### src/rtl/uart_tx_arbiter.sv
// Two-source byte arbiter in front of a UART transmitter.
// Round-robin grant with per-grant burst limit and combinational byte pass-through.
module uart_tx_arbiter #(
  parameter int unsigned MAX_BURST = 16
) (
  input  logic       clk48,
  input  logic       rstn,
  input  logic       en,
  input  logic [7:0] s0_data,
  input  logic       s0_valid,
  input  logic       s0_last,
  output logic       s0_ready,
  input  logic [7:0] s1_data,
  input  logic       s1_valid,
  input  logic       s1_last,
  output logic       s1_ready,
  output logic [7:0] m_data,
  output logic       m_valid,
  input  logic       m_ready,
  output logic [1:0] grant,
  output logic       busy
);

  localparam logic [1:0] IDLE = 2'b00;
  localparam logic [1:0] G0   = 2'b01;
  localparam logic [1:0] G1   = 2'b10;

  localparam logic [7:0] LAST_BEAT = 8'(MAX_BURST - 1);

  logic [1:0] state_reg, state_next;
  logic       lsp_reg, lsp_next;
  logic [7:0] bcnt_reg, bcnt_next;

  logic       hold_valid;
  logic       hold_last;
  logic       other_valid;
  logic       xfer;
  logic       release_now;

  // Holder-relative views of the two request ports.
  always_comb begin
    hold_valid  = 1'b0;
    hold_last   = 1'b0;
    other_valid = 1'b0;
    case (state_reg)
      G0: begin
        hold_valid  = s0_valid;
        hold_last   = s0_last;
        other_valid = s1_valid;
      end
      G1: begin
        hold_valid  = s1_valid;
        hold_last   = s1_last;
        other_valid = s0_valid;
      end
      default: ;
    endcase
  end

  assign xfer        = (state_reg != IDLE) && hold_valid && m_ready;
  assign release_now = xfer && (hold_last || (bcnt_reg == LAST_BEAT));

  always_comb begin
    state_next = state_reg;
    bcnt_next  = bcnt_reg;
    case (state_reg)
      IDLE: begin
        bcnt_next = 8'd0;
        if (en) begin
          if (s0_valid && (!s1_valid || lsp_reg)) begin
            state_next = G0;
          end else if (s1_valid) begin
            state_next = G1;
          end
        end
      end
      G0, G1: begin
        if (release_now) begin
          bcnt_next = 8'd0;
          // The holder's valid is necessarily high on the releasing beat, so an
          // immediate re-grant is only taken when its packet is still open.
          if (other_valid && en) begin
            state_next = (state_reg == G0) ? G1 : G0;
          end else if (!hold_last && en) begin
            state_next = state_reg;
          end else begin
            state_next = IDLE;
          end
        end else if (xfer) begin
          bcnt_next = bcnt_reg + 8'd1;
        end
      end
      default: begin
        state_next = IDLE;
        bcnt_next  = 8'd0;
      end
    endcase
  end

  always_comb begin
    lsp_next = lsp_reg;
    if (state_next == G0) begin
      lsp_next = 1'b0;
    end else if (state_next == G1) begin
      lsp_next = 1'b1;
    end
  end

  always_ff @(posedge clk48 or negedge rstn) begin
    if (!rstn) begin
      state_reg <= IDLE;
      lsp_reg   <= 1'b1;
      bcnt_reg  <= 8'd0;
    end else begin
      state_reg <= state_next;
      lsp_reg   <= lsp_next;
      bcnt_reg  <= bcnt_next;
    end
  end

  assign grant = {state_reg == G1, state_reg == G0};
  assign busy  = (state_reg != IDLE);

  // Zero-latency byte path from the current holder to the transmitter.
  always_comb begin
    m_data   = 8'h00;
    m_valid  = 1'b0;
    s0_ready = 1'b0;
    s1_ready = 1'b0;
    case (state_reg)
      G0: begin
        m_data   = s0_data;
        m_valid  = s0_valid;
        s0_ready = m_ready;
      end
      G1: begin
        m_data   = s1_data;
        m_valid  = s1_valid;
        s1_ready = m_ready;
      end
      default: ;
    endcase
  end

endmodule

### config.mk
export PLATFORM = asap7
export DESIGN_NAME = uart_tx_arbiter
export DESIGN_NICKNAME = d
export VERILOG_FILES = /design/src/rtl/uart_tx_arbiter.sv
export SDC_FILE = /design/constraint.sdc
export NUM_CORES = 1
export LEC_CHECK = 0
export ABC_AREA = 1
export BUFFER_PORTS_ARGS = -buffer_cell BUFx2_ASAP7_75t_R
export CAP_MARGIN = 15
export CORE_AREA = 1 1 6.4 7.6
export CORNER = WC
export CTS_CLUSTER_DIAMETER = 20
export DETAILED_ROUTE_END_ITERATION = 8
export DIE_AREA = 0 0 7.4 8.6
export PLACE_DENSITY = 0.76
export SETUP_SLACK_MARGIN = 10.0
export SYNTH_ARGS = -nofsm -noshare
export SYNTH_HDL_FRONTEND = slang
export SYNTH_SLANG_ARGS = --single-unit
### constraint.sdc
# times in ps, capacitances in fF
create_clock -name clk48 -period 420 [get_ports clk48]
set_input_delay 126 -clock clk48 [delete_from_list [all_inputs] [get_ports clk48]]
set_output_delay 126 -clock clk48 [all_outputs]
set_load 1 [all_outputs]
After elaboration in Yosys (flattened, before gate mapping)
Cells that the tools add are included.

Register bits after elaboration: 11. Input bits: 24.

$add $sub $neg: 1. Eq/ne operators: 6. Mux-type cells: 19. Reduce and logical (&&, ||, !) cells: 14.

Operators by type and width (count): $mux W8 (3); $pmux W8 S2 (1); $mux W2 (7); $add A8 B1 Y8 const B (1); $eq A8 B4 Y1 const B (1); $logic_and A1 B1 Y1 (6); $pmux W1 S2 (3); $eq A2 B1 Y1 const B (2); $eq A2 B2 Y1 const B (2); $mux W1 (4); $pmux W2 S2 (1); $reduce_bool A2 Y1 (2); $ne A3 B3 Y1 const B (1); $logic_not A1 Y1 (2); $logic_not A2 Y1 (1); $logic_or A1 B1 Y1 (2); $reduce_or A2 Y1 (1).

Longest topological paths before layout
Gate-level depths: netlist of the first run.

Word-level depth: 11. Depth in mapped cells: 10. Depth with buffers taken out: 9.

Worst setup path after synthesis of the first run
No wires, ideal clock.

Path type: reg2reg. Start point: reg state_reg[0]. End point: reg bcnt_reg[6]. Arrival time: 363.2 ps. Required time: 384.6 ps. Setup slack: 21.4 ps. Stages on the path, launching flop included: 10. Path buffers: 1. Clock period less this slack: 398.6 ps. Cells stage by stage: DFFASRHQNx1 > BUFx12f > INVx8 > NOR2x2 > NAND2x1 > AOI21x1 > OAI21x1 > NOR2x1 > NAND2x1 > AND3x1.

Word-level cells in the longest chain between the ends: 7. Elaborated cells between the ends (all ways): 13. Those cells by class: 3 x eq/ne; 4 x mux; 6 x reduce/logical.

RTL lines: start: declaration (RTL line 30) `logic [1:0] state_reg, state_next;`; start signal: assignment (RTL line 115) `state_reg <= state_next;`; $eq A2 B2 Y1 / $eq A2 B1 Y1 (equally long branches) (RTL line 45, 66); $pmux W1 S2 (RTL line 45) `case (state_reg)`; $logic_and A1 B1 Y1 (2 in series) (RTL line 60) `assign xfer = (state_reg != IDLE) && hold_valid && m_ready;`; $logic_and A1 B1 Y1 (RTL line 61) `assign release_now = xfer && (hold_last || (bcnt_reg == LAST_BEAT));`; $mux W8 (RTL line 78) `if (release_now) begin`; $mux W8 (RTL line 66) `case (state_reg)`; end signal: assignment (RTL line 117) `bcnt_reg <= bcnt_next;`; end: declaration (RTL line 32) `logic [7:0] bcnt_reg, bcnt_next;`.

Parallel ways exist; a longest one is shown, timed or not. A chain may end at the register's enable or synchronous reset.

Worst setup path after layout of the first run
Start point: reg state_reg[0]. End point: out m_data[1].

Word-level cells in the longest chain between the ends: 2. Elaborated cells between the ends (all ways): 3. Those cells by class: 2 x eq/ne; 1 x mux.

RTL lines: $eq A2 B2 Y1 / $eq A2 B1 Y1 (equally long branches) (RTL line 130) `case (state_reg)`; $pmux W8 S2 (*) (RTL line 130); end: declaration (RTL line 17) `output logic [7:0] m_data,`.

Mark *: on every way between the ends. The rest lies on a longest branch, timed or not.

==> results_dict.tcl, run 1 <==
set metrics [dict create \
    status "finished, violations left" \
    violations "negative setup slack" \
    hold_class "in2async" \
    syn_area_um2 14.6 \
    place_congestion 0.498 \
    cts_max_level 1 \
    fin_nets 219 \
    diodes 0 \
    p_per_area_mw_per_mm2 8870 \
    yosysWarnings 1 \
    wl_um 355 \
    skew_ps 4.16 \
    start_kind "flop" \
    relSlewSlack_pct 73.6 \
    power.leakage_nw 274 \
    rows 24 \
    tightest_slew_ps 84.4 \
    viasPerCell 5.26 \
    regToRegSetupSlack_ps -26 \
    cts_buffers 3 \
    ys.flop_type "DFFASRHQNx1" \
    drive_above_1_share_pct 49.0 \
    largest_reg_flops 8 \
    routedWlPerCell_um 1.47 \
    grt_usage_pct 6.57 \
    end_kind "output pin" \
    cts-root-buf "BUFx2" \
    synth.most_common_cell "NAND2x1" \
    io_buffers 37 \
    post-route-period-util_pct 110 \
    crit_fanout 5 \
    rsz0062_at_grt "true" \
    clkSinkCount 11 \
    grt_pass1_wl_um 547 \
    seq_area_um2 4.17 \
    vias 1273 \
    async_reset_ff_share_pct 100 \
    grt_overflow 0 \
    route.m3.wl_um 185 \
    max_cap_violations 0 \
    cts_tree "built" \
    tns_ps -604 \
    synthTopCellsByCount "NAND2x1, INVx1, DFFASRHQNx1" \
    initial_core_util_pct 42.3 \
    syn_area_per_cell_um2 0.127 \
    m4RoutedLength_um 36 \
    rr_startpoint "state_reg[1]" \
    area_delta_synth_final_pct 54.0 \
    finalSetupViolations 20 \
    pin_count 38 \
    final_max_slew_viol_count 0 \
    die_w_um 7.40 \
    multi_input_area_um2 8.92 \
    r2r_end "bcnt_reg[1]" \
    die-area_um2 63.6 \
    ctsLongestPathBuffers 2 \
    fp.dieH_um 8.60 \
    core-area_um2 34.6 \
    worst-setup-path-type "reg2out" \
    hold_violations 0 \
    n_fill_cell 179 \
    hpwl_um 266 \
    yosysTopAreaCell "DFFASRHQNx1" \
    route.detailed.drc 0 \
    drt-m2-wl_um 127 \
    max_freq_mhz 2160 \
    cts.clk_slew.worst_paths_ps 30 \
    dp_slack_ps 15.8 \
    irDropWorstVdd_mv 4.48 \
    period_minus_slack_ps 463 \
    synth_area_leaders "DFFASRHQNx1, NAND2x1, AO22x1" \
    dr.pass1.iters 2 \
    synth.top_cell.area_share_pct 28.5 \
    drt_iter0_drc 13 \
    setup_slack_ps -42.8 \
    synth_cell_types 24 \
    reg2reg_depth 10 \
    insertion_delay_ps 57 \
    grt_pass1_vias 1247 \
    crit_arrival_ps 337 \
    ys_seq_elements 11 \
    grt_max_degree 12 \
    critical_path_required_ps 294 \
    ant_nets 0 \
    yosysSeqAreaShare_pct 28.5 \
    syn_inst 115 \
]
worst max-delay path by stage:
stage,from,cells after the start,to
CTS,state_reg[0],6,m_data[2]
detailed placement,s0_valid,7,bcnt_reg[2]
finish,state_reg[0],6,m_data[1]
floorplan,state_reg[0],9,bcnt_reg[6]
global route,state_reg[0],6,m_data[4]
global placement,s0_valid,7,bcnt_reg[2]
final cells by class:
type / instances / share of cell area, %
Tie cell: 11 / 2.13
Inverter: 19 / 4.59
Timing Repair Buffer: 69 / 27.7
Multi-Input combinational cell: 80 / 39.6
Tap cell: 48 / 6.21
Clock buffer: 4 / 1.29
Sequential cell: 11 / 18.5
timing repair:
action                                 in CTS  in global routing
pin swaps                                  15                 17
hold buffers                                0                  0
gates resized for setup                    30                 20
gates cloned                                2                  0
setup buffers                              11                  9
endpoints found under the hold margin       0                  0
setup endpoints to repair                  13                 24
report_power, final:
part	internal, W	switching, W
sequential	0.0000232	0.00000353
clock	0.00000749	0.00000727
combinational	0.0000834	0.0000748
cell families (layout without fill, tap and decap cells):
kind of cell | Yosys count | after routing | share of synthesized area (%)
flip-flops | 11 | 11 | 28.5
buffers and inverters | 23 | 92 | 12.3
AO/OA/AOI/OAI | 29 | 29 | 23.1
AND/OR/NAND/NOR | 51 | 51 | 35.9
other | 1 | 11 | 0.299
stage by stage:
stage / cells / area, µm² / total power (W) / hold slack (ps) / util, %
6_report: 242 / 22.5 / 0.000200 / 66.7 / 65.1
2_1_floorplan: 125 / 15.1 / 0.000113 / 81.3 / -
5_1_grt: 242 / 22.5 / 0.000208 / 65.6 / 65.1
4_1_cts: 234 / 21.5 / 0.000184 / 67.2 / 62.1
3_3_place_gp: 217 / 19.5 / 0.000137 / 85.7 / 56.2
3_5_place_dp: 217 / 19.5 / 0.000138 / 85.9 / 56.2
metal layers:
layer  track usage (%)  up-vias  part of all wire (%)
M7                   0        -                     0
M6                   0        0                     0
M5                1.73        0                   1.7
M4                2.28        9                    10
M3                14.3       59                    52
M2                13.2      680                    36
M1                   -      525                     -
worst max-delay path, stage by stage (launching register included):
cell and delay, ps:
DFFASRHQNx1 98, BUFx6f 41, BUFx6f 28, NOR2x2 23, BUFx6f 32, AO22x2 30
BUFx3 25
placed cells by master, fill, tap and decap left out:
| master | instances |
|---|---|
| AND3x1 | 6 |
| TIEHIx1 | 11 |
| INVx5 | 1 |
| AND5x1 | 1 |
| BUFx4f | 3 |
| OA21x2 | 2 |
| INVx8 | 1 |
| INVx2 | 3 |
| AOI21x1 | 8 |
| BUFx3 | 14 |
| NOR3x1 | 2 |
| AO21x1 | 3 |
| NAND2x2 | 4 |
| NOR2x1 | 7 |
| OR4x1 | 1 |
| NAND3x1 | 5 |
| INVx1 | 14 |
| DFFASRHQNx1 | 11 |
| BUFx2 | 44 |
| OR3x1 | 3 |
| AO22x2 | 8 |
| OAI21x1 | 8 |
| NOR2x2 | 3 |
| NAND2x1 | 19 |
| BUFx6f | 12 |
(Power assumes the default switching activity.)
==> run 2: changes to the inputs <==
--- a/config.mk
+++ b/config.mk
@@ -5,15 +5,15 @@
 export SDC_FILE = /design/constraint.sdc
 export NUM_CORES = 1
 export LEC_CHECK = 0
-export ABC_AREA = 1
 export BUFFER_PORTS_ARGS = -buffer_cell BUFx2_ASAP7_75t_R
 export CAP_MARGIN = 15
-export CORE_AREA = 1 1 6.4 7.6
+export CORE_AREA = 1 1 6.1 7.3
 export CORNER = WC
 export CTS_CLUSTER_DIAMETER = 20
 export DETAILED_ROUTE_END_ITERATION = 8
-export DIE_AREA = 0 0 7.4 8.6
-export PLACE_DENSITY = 0.76
+export DIE_AREA = 0 0 7.1 8.3
+export MAX_ROUTING_LAYER = M5
+export PLACE_DENSITY = 0.78
 export SETUP_SLACK_MARGIN = 10.0
 export SYNTH_ARGS = -nofsm -noshare
 export SYNTH_HDL_FRONTEND = slang
==> results_dict.tcl, run 2 <==
set metrics [dict create \
    status "finished, violations left" \
    violations "negative setup slack" \
    place_congestion 0.630 \
    route.detailed.drc 0 \
    max_cap_violations 0 \
    critical_path_required_ps 294 \
    grt_pass1_vias 1243 \
    synth_cell_types 27 \
    seq_area_um2 4.17 \
    relSlewSlack_pct 73.8 \
    grt.busiest_layer "M3" \
    globalRoutem2Util_pct 14.0 \
    n_fill_cell 162 \
    grt_usage_pct 9.99 \
    setup_slack_ps -42.8 \
    clkSinkCount 11 \
    fin_nets 199 \
    die_w_um 7.10 \
    syn_area_um2 13.3 \
    area_delta_synth_final_pct 53.3 \
    crit_fanout 4 \
    syn_area_per_cell_um2 0.133 \
    mostFrequentLayoutCells "BUFx2, BUFx3, DFFASRHQNx1, TIEHIx1, AND3x1" \
    crit_arrival_ps 337 \
    irDropWorstVdd_mv 4.30 \
    hold_class "in2async" \
    finalSetupViolations 15 \
    core-area_um2 31.2 \
    io_buffers 37 \
    slowest_stage "DFFASRHQNx1" \
    final_max_slew_viol_count 0 \
    yosysSeqAreaShare_pct 31.3 \
    wl_um 389 \
    post-route-period-util_pct 110 \
    viasPerCell 5.91 \
    drt_iter0_drc 14 \
    async_reset_ff_share_pct 100 \
    drive_above_1_share_pct 58.0 \
    grt_max_degree 12 \
    synthTopCellsByCount "DFFASRHQNx1, AND3x1, AO22x1, OR3x1" \
    ant_nets 0 \
    routedWlPerCell_um 1.77 \
    fp.dieH_um 8.30 \
    final_core_util_pct 65.6 \
    ctsLongestPathBuffers 2 \
    rows 23 \
    cts_max_level 1 \
    period_minus_slack_ps 463 \
    tightest_slew_ps 83.9 \
    cts_tree "built" \
    critPathMaxStageDelay_ps 122 \
    p_per_area_mw_per_mm2 9050 \
    multi_input_area_um2 8.41 \
    pin_count 38 \
    hold_violations 0 \
    hpwl_um 294 \
    layout_commonest_cell "BUFx2" \
    crit_top_cell "BUFx3" \
    synth.top_cell.area_share_pct 31.3 \
    skew_ps 4.12 \
    cts_buffers 3 \
    synth_area_leaders "DFFASRHQNx1, AO22x1, AND3x1" \
    max_freq_mhz 2160 \
    syn_inst 100 \
    diodes 0 \
    path_cells "BUFx3 -> OR3x1 -> NAND2x1 -> BUFx3" \
    rsz0062_at_grt "true" \
    cts.clk_slew.worst_paths_ps 32 \
    dr.pass1.iters 3 \
    power.leakage_nw 241 \
    die-area_um2 58.9 \
    initial_core_util_pct 42.8 \
    grt_overflow 0 \
    holdWs_ps 64.9 \
    synth.most_common_cell "DFFASRHQNx1" \
    worst-setup-path-type "reg2out" \
    ys_seq_elements 11 \
    insertion_delay_ps 60 \
    yosysWarnings 1 \
    largest_reg_flops 8 \
    m4_usage_pct 2.56 \
    start_kind "flop" \
    cts-root-buf "BUFx2" \
    yosysTopAreaCell "DFFASRHQNx1" \
    ys.flop_type "DFFASRHQNx1" \
    grt_pass1_wl_um 563 \
    end_kind "output pin" \
    vias 1301 \
    m3_usage_pct 17.4 \
]
## run 2: repair_timing
item / 4_1_cts / 5_1_grt
cloned: 0 / 1
hold buffers: 0 / 0
pin swaps: 2 / 8
setup buffers: 7 / 12
resized for setup: 9 / 25
setup endpoints to repair: 15 / 20
## run 2: critical path: cells and delay by family, from the launching register on
family        cells  cell delay [ps]
flops             1              122
simple gates      2               78
buf+inv           2               77
## run 2: cells by family (layout without fill, tap and decap cells)
family | count (synthesis) | in the layout | synth area share, %
compound gates | 30 | 30 | 29.4
buf+inv | 15 | 78 | 8.20
flops | 11 | 11 | 31.3
other cells | 1 | 11 | 0.328
simple gates | 43 | 44 | 30.8
## run 2: where the power goes
part	total, W	internal, W	switching, W
clock	0.0000156	0.00000749	0.00000809
sequential	0.0000277	0.0000226	0.00000506
combinational	0.000142	0.0000823	0.0000593
## run 2: routing by layer
| metal | vias to the layer above | routed length (µm) |
|---|---|---|
| M5 | 0 | 17 |
| M1 | 504 | - |
| M4 | 20 | 42 |
| M2 | 673 | 115 |
| M3 | 104 | 214 |
| M6 | 0 | 0 |
| M7 | - | 0 |
## run 2: cell type report
class / count / area share, %
Multi-Input combinational cell: 74 / 41.1
Timing Repair Buffer: 66 / 26.3
Sequential cell: 11 / 20.4
Tap cell: 46 / 6.56
Tie cell: 11 / 2.35
Inverter: 8 / 1.85
Clock buffer: 4 / 1.43
## run 2: path summary, 6_finish.rpt
check                              from           to  slack [ps]  depth (start not counted)
max in group asynchronous          rstn      lsp_reg         305                          1
hold / removal                     rstn  bcnt_reg[3]          65                          1
setup reg to reg           state_reg[1]      lsp_reg          -8                          9
setup / recovery           state_reg[1]      m_valid         -43                          4
min in group clk48          bcnt_reg[7]  bcnt_reg[7]         111                          2
hold reg to reg             bcnt_reg[7]  bcnt_reg[7]         111                          2
## run 2: stage by stage
stage / setup WS, ps / TNS [ps] / area [µm²] / power, W / instances
after global placement: 8.31 / 0 / 18.1 / 0.000122 / 199
after detailed placement: 7.21 / 0 / 18.1 / 0.000124 / 199
after CTS: -32.9 / -312 / 19.0 / 0.000151 / 210
final: -42.8 / -376 / 20.5 / 0.000185 / 220
after floorplan: 12.5 / 0 / 13.8 / 0.0000944 / 110
after global routing: -51.8 / -565 / 20.5 / 0.000192 / 220
==> run 3: changes to the inputs <==
--- a/config.mk
+++ b/config.mk
@@ -7,13 +7,13 @@
 export LEC_CHECK = 0
 export BUFFER_PORTS_ARGS = -buffer_cell BUFx2_ASAP7_75t_R
 export CAP_MARGIN = 15
-export CORE_AREA = 1 1 6.1 7.3
+export CORE_AREA = 1 1 5.9 7
 export CORNER = WC
 export CTS_CLUSTER_DIAMETER = 20
 export DETAILED_ROUTE_END_ITERATION = 8
-export DIE_AREA = 0 0 7.1 8.3
+export DIE_AREA = 0 0 6.9 8
 export MAX_ROUTING_LAYER = M5
-export PLACE_DENSITY = 0.78
+export PLACE_DENSITY = 0.83
 export SETUP_SLACK_MARGIN = 10.0
 export SYNTH_ARGS = -nofsm -noshare
 export SYNTH_HDL_FRONTEND = slang
==> results_dict.tcl, run 3 (synthesis results as in run 2) <==
set metrics [dict create \
    p_int_w 0.000115 \
    m4RoutedLength_um 43 \
    route.detailed.drc 0 \
    pin_count 38 \
    critical_path_required_ps 294 \
    pwr-share-clk_pct 8.2 \
    vias 1357 \
    skew_ps 3.91 \
    dr.pass1.iters 3 \
    critPathMaxStageDelay_ps 97 \
    max_cap_violations 0 \
    fin_nets 199 \
    status "finished, violations left" \
    grt_pass1_wl_um 575 \
    slowest_stage "DFFASRHQNx1" \
    relSlewSlack_pct 73.6 \
    diodes 0 \
    tightest_slew_ps 84.6 \
    grt_overflow 0 \
    pwr-share-comb_pct 77.7 \
    crit_fanout 6 \
    cp_top_family "flip-flops" \
    post-route-period-util_pct 108 \
    cts_max_level 1 \
    placed_area_um2 17.6 \
    period_minus_slack_ps 453 \
    routedWlPerCell_um 1.85 \
    crit_top_cell "BUFx6f" \
    insertion_delay_ps 59 \
    switching_share_pct 39.3 \
    fp.dieH_um 8 \
    setup_slack_ps -33.5 \
    violations "negative setup slack" \
    area_delta_synth_final_pct 54.9 \
    clkSinkCount 11 \
    ant_nets 0 \
    initial_core_util_pct 48.4 \
    p_switching_w 0.0000742 \
    final_area_um2 20.7 \
    max_freq_mhz 2210 \
    mostFrequentLayoutCells "BUFx2, BUFx3, DFFASRHQNx1, TIEHIx1, AND3x1" \
    power.leakage_nw 253 \
    worst-setup-path-type "reg2out" \
    grt_max_degree 12 \
    place_congestion 0.652 \
    critPathBufInv 3 \
    hpwl_um 269 \
    power_w 0.000189 \
    die-area_um2 55.2 \
    viasPerCell 6.28 \
    end_kind "output pin" \
    holdWs_ps 65.1 \
    die_w_um 6.90 \
    cts-root-buf "BUFx2" \
    layout_commonest_cell "BUFx2" \
    cts_tree "built" \
    tns_ps -412 \
    dp_slack_ps 2.42 \
    rows 21 \
    finalSetupViolations 18 \
    wl_um 400 \
    regToRegSetupSlack_ps -25 \
    path_cells "BUFx6f -> BUFx6f -> OR3x1 -> NAND2x1 -> BUFx3" \
    io_buffers 37 \
    rsz0062_at_grt "true" \
    p_per_area_mw_per_mm2 9150 \
    crit_arrival_ps 327 \
    drt_iter0_drc 58 \
    hold_violations 0 \
    drt-m2-wl_um 118 \
    largest_reg_flops 8 \
    core-area_um2 27.6 \
    hold_class "in2async" \
    grt_usage_pct 10.4 \
    ctsLongestPathBuffers 2 \
    cts.clk_slew.worst_paths_ps 32 \
    route.m3.wl_um 219 \
    grt_pass1_vias 1289 \
    irDropWorstVdd_mv 3.65 \
    final_max_slew_viol_count 0 \
    cts_buffers 3 \
    drive_above_1_share_pct 60.9 \
    p_seq_share_pct 14.2 \
    start_kind "flop" \
]
==> run 3: final cells by class <==
type | count | area, µm²
Tap cell | 42 | 1.22
Clock buffer | 4 | 0.292
Tie cell | 11 | 0.481
Sequential cell | 11 | 4.17
Inverter | 8 | 0.379
Multi-Input combinational cell | 75 | 8.63
Timing Repair Buffer | 65 | 5.48
Fill cell | 142 | 6.90
==> run 3: worst paths after layout <==
kind,start,endpoint,depth (start not counted)
setup / recovery,state_reg[1],m_valid,5
min in group clk48,bcnt_reg[7],bcnt_reg[7],2
max in group asynchronous,rstn,lsp_reg,1
hold / removal,rstn,bcnt_reg[1],1
setup reg to reg,state_reg[1],bcnt_reg[5],8
hold reg to reg,bcnt_reg[7],bcnt_reg[7],2
==> run 3: power by group through the flow <==
stage / clock, W / sequential [W] / combinational, W
after floorplan: 0 / 0.0000282 / 0.0000662
after global placement: 0 / 0.0000282 / 0.0000879
after detailed placement: 0 / 0.0000285 / 0.0000892
after CTS: 0.0000154 / 0.0000279 / 0.000116
after global routing: 0.0000161 / 0.0000270 / 0.000151
final: 0.0000154 / 0.0000268 / 0.000147
==> run 3: per-stage QoR <==
step | utilization [%] | std cells
after global placement | 63.8 | 190
after CTS | 70.1 | 206
after detailed placement | 63.8 | 190
after global routing | 75.0 | 216
final | 75.0 | 216
after floorplan | - | 110
==> run 3: timing repair <==
item	in CTS	in global routing
pin swaps	18	16
setup buffers	11	9
gates resized for setup	25	17
setup endpoints to repair	14	24
hold buffers	0	0
cloned	1	1
==> run 3: layer usage <==
| layer | GRT usage, % | vias to the layer above | part of all wire (%) |
|---|---|---|---|
| M3 | 16.6 | 121 | 55 |
| M2 | 16.1 | 711 | 30 |
| M6 | - | 0 | 0 |
| M1 | - | 505 | - |
| M4 | 2.57 | 20 | 11 |
| M5 | 3.56 | 0 | 4.8 |
| M7 | - | - | 0 |
